## src/rtl/cim_pkg.sv

```systemverilog
// Shared types for the CIM activation path: serializer FSM states and control tokens.
// ACT_SERIALIZER_SIGNED_EN adds the neg field to the token.
package cim_pkg;

  localparam int unsigned SHIFT_DLY_DEF = 2;
  localparam int unsigned TOK_SHIFT_W   = 8;

  typedef enum logic [1:0] {
    ACT_SER_IDLE,
    ACT_SER_CLEAR,
    ACT_SER_SHIFT
  } act_ser_state_e;

  typedef struct packed {
    logic [TOK_SHIFT_W-1:0] shift;
    logic                   clr;
`ifdef ACT_SERIALIZER_SIGNED_EN
    logic                   neg;
`endif
    logic                   last;
  } act_ser_tok_t;

endpackage

```

## src/rtl/ctrl_delay.sv

```systemverilog
// SHIFT_DLY-stage control token pipeline aligning serializer tokens with the accumulator.
// A parallel live bit per stage tracks non-idle slots, since a shift=0 token is otherwise all-zero.
module ctrl_delay import cim_pkg::*; #(
  parameter int unsigned SHIFT_DLY = SHIFT_DLY_DEF
) (
  input  logic         clock,
  input  logic         resetn,
  input  act_ser_tok_t tok_i,
  input  logic         live_i,
  output act_ser_tok_t tok_o,
  output logic         any_live_o
);

  act_ser_tok_t           tok_q [SHIFT_DLY];
  act_ser_tok_t           tok_d [SHIFT_DLY];
  logic [SHIFT_DLY-1:0]   live_q, live_d;

  always_comb begin
    tok_d[0]  = tok_i;
    live_d    = '0;
    live_d[0] = live_i;
    for (int unsigned i = 1; i < SHIFT_DLY; i++) begin
      tok_d[i]  = tok_q[i-1];
      live_d[i] = live_q[i-1];
    end
  end

  always_ff @(posedge clock or negedge resetn) begin
    if (!resetn) begin
      for (int unsigned i = 0; i < SHIFT_DLY; i++) tok_q[i] <= '0;
      live_q <= '0;
    end else begin
      for (int unsigned i = 0; i < SHIFT_DLY; i++) tok_q[i] <= tok_d[i];
      live_q <= live_d;
    end
  end

  assign tok_o      = tok_q[SHIFT_DLY-1];
  assign any_live_o = |live_q;

endmodule

```

## src/rtl/act_serializer.sv

```systemverilog
// Bit-serial activation transmitter: LSB-first ia rows plus aligned accumulator controls.
// ACT_SERIALIZER_SIGNED_EN: two's-complement activations, acc_neg on the MSB slot.
module act_serializer import cim_pkg::*; #(
  parameter int unsigned WORDLEN       = 8,
  parameter int unsigned ACT_BITS      = 8,
  parameter int unsigned LOG2_ACT_BITS = 3,
  parameter int unsigned NROWS         = 128,
  parameter int unsigned SHIFT_DLY     = SHIFT_DLY_DEF
) (
  input  logic                               clock,
  input  logic                               resetn,
  input  logic [NROWS-1:0][ACT_BITS-1:0]     act_data,
  input  logic                               act_valid,
  output logic                               act_ready,
  output logic [NROWS-1:0]                   ia,
  output logic [WORDLEN-1:0]                 shift,
  output logic                               acc_clr,
  output logic                               acc_neg,
  output logic                               sum_valid,
  output logic                               busy
);

  localparam logic [LOG2_ACT_BITS-1:0] CNT_LAST = LOG2_ACT_BITS'(ACT_BITS - 1);

  act_ser_state_e                 state_q, state_d;
  logic [LOG2_ACT_BITS-1:0]       cnt_q, cnt_d;
  logic [NROWS-1:0][ACT_BITS-1:0] sr_q, sr_d;
  logic [NROWS-1:0]               ia_q, ia_d;
  logic                           sum_valid_q, sum_valid_d;
  logic                           last_slot, take, tok_live, dly_live;
  act_ser_tok_t                   tok_in, tok_out;

  always_comb begin
    last_slot = (state_q == ACT_SER_SHIFT) && (cnt_q == CNT_LAST);
    act_ready = (state_q == ACT_SER_IDLE) || last_slot;
    take      = act_ready && act_valid;

    state_d = state_q;
    cnt_d   = cnt_q;
    sr_d    = sr_q;
    ia_d    = '0;

    unique case (state_q)
      ACT_SER_IDLE:  if (take) state_d = ACT_SER_CLEAR;
      ACT_SER_CLEAR: begin
        state_d = ACT_SER_SHIFT;
        cnt_d   = '0;
      end
      ACT_SER_SHIFT: begin
        if (!last_slot) cnt_d = cnt_q + 1'b1;
        else            state_d = take ? ACT_SER_CLEAR : ACT_SER_IDLE;
      end
      default:       state_d = ACT_SER_IDLE;
    endcase

    if (take) sr_d = act_data;

    // ia is registered together with the state, so it presents the bit of the slot being entered
    if (state_d == ACT_SER_SHIFT) begin
      for (int unsigned r = 0; r < NROWS; r++) begin
        ia_d[r] = sr_q[r][0];
        sr_d[r] = {1'b0, sr_q[r][ACT_BITS-1:1]};
      end
    end

    tok_in     = '0;
    tok_in.clr = (state_q == ACT_SER_CLEAR);
    if (state_q == ACT_SER_SHIFT) begin
      tok_in.shift = TOK_SHIFT_W'(cnt_q);
      tok_in.last  = last_slot;
`ifdef ACT_SERIALIZER_SIGNED_EN
      tok_in.neg   = last_slot;
`endif
    end
    tok_live = (state_q != ACT_SER_IDLE);

    sum_valid_d = tok_out.last;
  end

  always_ff @(posedge clock or negedge resetn) begin
    if (!resetn) begin
      state_q     <= ACT_SER_IDLE;
      cnt_q       <= '0;
      sr_q        <= '0;
      ia_q        <= '0;
      sum_valid_q <= 1'b0;
    end else begin
      state_q     <= state_d;
      cnt_q       <= cnt_d;
      sr_q        <= sr_d;
      ia_q        <= ia_d;
      sum_valid_q <= sum_valid_d;
    end
  end

  ctrl_delay #(.SHIFT_DLY(SHIFT_DLY)) u_ctrl_delay (
    .clock      (clock),
    .resetn     (resetn),
    .tok_i      (tok_in),
    .live_i     (tok_live),
    .tok_o      (tok_out),
    .any_live_o (dly_live)
  );

  assign ia        = ia_q;
  assign shift     = WORDLEN'(tok_out.shift);
  assign acc_clr   = tok_out.clr;
`ifdef ACT_SERIALIZER_SIGNED_EN
  assign acc_neg   = tok_out.neg;
`else
  assign acc_neg   = 1'b0;
`endif
  assign sum_valid = sum_valid_q;
  assign busy      = (state_q != ACT_SER_IDLE) || dly_live;

endmodule
```

## config.mk

```make
export PLATFORM = asap7
export DESIGN_NAME = act_serializer
export DESIGN_NICKNAME = d
export VERILOG_FILES = /design/src/rtl/cim_pkg.sv /design/src/rtl/ctrl_delay.sv /design/src/rtl/act_serializer.sv
export SDC_FILE = /design/constraint.sdc
export NUM_CORES = 2
export LEC_CHECK = 0
export ABC_AREA = 0
export BUFFER_PORTS_ARGS = -buffer_cell BUFx2_ASAP7_75t_R
export CAP_MARGIN = 20
export CORE_ASPECT_RATIO = 1.5
export CORE_UTILIZATION = 45
export CORNER = TC
export CTS_CLUSTER_DIAMETER = 10
export DETAILED_ROUTE_END_ITERATION = 6
export HOLD_SLACK_MARGIN = 12.0
export MAX_ROUTING_LAYER = M5
export PLACE_DENSITY = 0.78
export SYNTH_ARGS = -nofsm -noshare
export SYNTH_HDL_FRONTEND = slang
export SYNTH_SLANG_ARGS = --single-unit
```

## constraint.sdc

```tcl
# times in ps, capacitances in fF
create_clock -name clock -period 290 [get_ports clock]
set_input_delay 14.5 -clock clock [delete_from_list [all_inputs] [get_ports clock]]
set_output_delay 14.5 -clock clock [all_outputs]
set_load 0.5 [all_outputs]
```

==> qor.txt <==
Status -> complete, but fails checks
Failing checks -> negative setup slack
Area of the mapped netlist -> 999 sq um
Fmax -> 2470 MHz
Standby leakage power -> 1.16 uW
Initial DRC count -> 4,170
Syn. warnings -> 1
Filler cells -> 5,065
Final setup viols -> 1,211
First-pass DRT Iterations -> 7
WL per Instance -> 3.53 microns
Max-cap violation count -> 0
Critical path capture point -> sr_q[711]$_DFFE_PN0P_
Max IR drop VDD -> 12,100 uV
M3 usage -> 34.7%
GR Util M2 -> 34.0%
CP endpoint kind -> flop
Setup CP Type -> reg -> reg
Final setup TNS -> -66,714 ps
Worst Setup Start Kind -> flop
Relative slew slack -> 7.84%
Total grt overflow -> 0
CTS Sinks -> 1,170
Yosys cell types -> 31
Row cnt -> 213
I/O pin count -> 1,168
Clock Pin Slew Worst Setup and Hold Paths -> 17 ps
Most common cell after layout, fill and taps aside -> BUFx2
Die footprint -> 0.00242 sq mm
CTS max path bufs -> 3
Placed insts -> 9,404
Final Hold Slack -> 3.48 ps
Hold_sp -> act_data[372]
Die width -> 40.5 microns
Flops & latches, synth -> 1,170
Crit-path max FO -> 50
R2r worst-path depth -> 11
Core footprint -> 0.00221 sq mm
Initial Util -> 45.2%
R2r setup slk -> -115 ps
H-tree Lvls -> 3
PD cells -> 27,500 mW/mm^2
Worst Path Required -> 379 ps
Worst slew pin tran -> 295 ps
Worst path arrival time -> 494 ps
RSZ-0062 raised after global routing -> true
Most frequent cells in the layout -> BUFx2 (5,424), AND2x2 (1,874), DFFASRHQNx1 (1,170), TIEHIx1 (1,170), INVx1 (1,169)
Area grow syn2layout -> 55.2%
Post-Syn Area per Cell -> 0.147 sq um
Slew Viols, Final -> 0
Top Usage Layer GRT -> M3
Mapped Cells -> 6,775
Placed wire-length estimate -> 20,600 microns
Clock Latency Late Sink -> 103 ps
Clock skew -> 14.2 ps
CTS Buf Count -> 66
Clock root buffer -> BUFx16f
Util after Layout -> 70.2%
Tot GR Track Use -> 21.2%
Vias in the first global route -> 79,900
Gpl congestion -> 0.700
Final hold vios -> 0
Reg2reg start -> cnt_q[0]$_DFFE_PN0P_
Antenna Diode Count -> 0
Die Y -> 59.7 microns
Final period util -> 140%
Vias -> 114,000
Sequential share of the synthesized area -> 44.4%
Critical R2R Capture -> sr_q[711]$_DFFE_PN0P_
Vias/cell -> 8.13
Drt total wl -> 49,300 microns
Layout cell share with drive strength beyond 1 -> 66.1%
Nets -> 14,400
Routed Antenna Nets -> 0
Final std cells w/o fill -> 14,000
M4 global-route usage -> 6.04%
First-pass GRT wire length -> 49,000 microns
Final setup margin -> -115 ps
Largest net degree at the start of global routing -> 131
I/O Buffers -> 1,161
Crit. Startpoint -> cnt_q[0]$_DFFE_PN0P_
Hold Crit Class -> in -> reg
CTS tree -> done
Minimum clock period after layout -> 405 ps
DRC Markers -> 0
routing by layer:
layer / vias up / routed length (microns)
M3: 20600 / 24000
M2: 55400 / 11100
M5: 0 / 4150
M7: - / 0
M6: 0 / 0
M1: 33800 / -
M4: 3806 / 10100
stage by stage:
| step | power (uW) | area (sq um) | setup slack (ps) |
|---|---|---|---|
| after floorplan | 28100 | 1050 | -7.42 |
| after global placement | 31000 | 1150 | -44.9 |
| after detailed placement | 31300 | 1150 | -50.5 |
| after CTS | 37800 | 1360 | -67.1 |
| after global routing | 42700 | 1550 | -102 |
| final | 42700 | 1550 | -115 |
cells in the mapped netlist:
cell,n,share of area (%)
NOR2x1,4,0.035
AND2x2,1923,17
DFFASRHQNx1,1170,44
MAJx2,1,0.013
AO221x1,2,0.029
BUFx2,455,3.3
OR3x1,896,7.8
TIEHIx1,1,0.0044
BUFx4f,10,0.12
OAI21x1,2,0.023
INVx2,1,0.0058
NOR2x2,1,0.015
AO21x2,1,0.010
BUFx4,3,0.031
TIELOx1,1,0.0044
OA21x2,1,0.010
BUFx5,12,0.14
OR4x1,1,0.010
INVx1,1170,5.1
OR2x2,1,0.0088
AND3x2,1,0.010
AOI21x1,1,0.012
BUFx6f,6,0.088
BUFx3,77,0.67
OA31x2,895,20
NAND2x1,1,0.0088
AND3x1,7,0.061
AO31x2,1,0.023
AO32x1,128,1.5
XNOR2x1,1,0.018
AO21x1,1,0.0088
state kept, by name (all words and copies together) (netlist names):
| name | count |
|---|---|
| u_ctrl_delay.tok_o | 5 |
| cnt_q | 3 |
| state_q | 2 |
| u_ctrl_delay.live_q | 2 |
| sr_q | 1024 |
| sum_valid | 1 |
| u_ctrl_delay.tok_d | 5 |
| ia | 128 |
power by group:
group	switching (uW)	internal (uW)	leakage (uW)	total, uW
combinational	13600	14800	0.898	28400
clock	1960	2660	0.0582	4620
sequential	1160	8540	0.206	9700
total	16700	26000	1.16	42700
worst max-delay path, stage by stage, from the launching register on:
cell         delay [ps]
DFFASRHQNx1          64
BUFx3                24
INVx2                 9
BUFx3                22
AND2x4               22
OA21x2               25
BUFx3                20
BUFx6f               18
BUFx12f              17
BUFx12f              17
BUFx24               26
AO32x1               69
kinds of logic (layout without fill, tap and decap cells):
family                     count (synthesis)  count (layout)  share of synthesized area [%]
AOI/OAI and AO/OA                       1032            1032                           21.2
other                                      2            1176                        0.00876
buffers and inverters                   1734            7219                           9.50
DFF                                     1170            1170                           44.4
adders and majority gates                  1               1                         0.0131
and+or+nand+nor                         2835            2835                           24.8
xor gates and xnor gates                   1               1                         0.0175
cell type report:
cell class | count | area (sq um) | share of cell area [%]
sequential | 1170 | 444 | 28.6
tie | 1176 | 51.4 | 3.32
timing repair buffer | 5929 | 486 | 31.4
tap | 533 | 15.5 | 1.00
timing repair inverter | 1 | 0.146 | 0.00940
clock buffer | 96 | 33.6 | 2.17
inverter | 1171 | 51.4 | 3.31
multi-input combinational | 3869 | 463 | 29.9
clock inverter | 22 | 5.19 | 0.335
how the worst min path moves through the flow:
| stage | end | slack (ps) | depth (start not counted) |
|---|---|---|---|
| 6_report | sr_q[372]$_DFFE_PN0P_ | 3 | 5 |
| 5_1_grt | sr_q[372]$_DFFE_PN0P_ | -5 | 5 |
| 4_1_cts | sr_q[919]$_DFFE_PN0P_ | -75 | 4 |
| 3_5_place_dp | sr_q[338]$_DFFE_PN0P_ | 21 | 1 |
| 3_3_place_gp | sr_q[338]$_DFFE_PN0P_ | 20 | 1 |
| 2_1_floorplan | cnt_q[0]$_DFFE_PN0P_ | -7 | 0 |
what timing repair did:
action / in CTS / in global routing
pin swaps: 119 / 120
hold endpoints to repair: 2175 / 1024
setup endpoints to repair: 1126 / 1141
cloned: 56 / 40
setup buffers: 48 / 47
hold buffers: 1927 / 2329
Power figures use the tool's default switching activity.
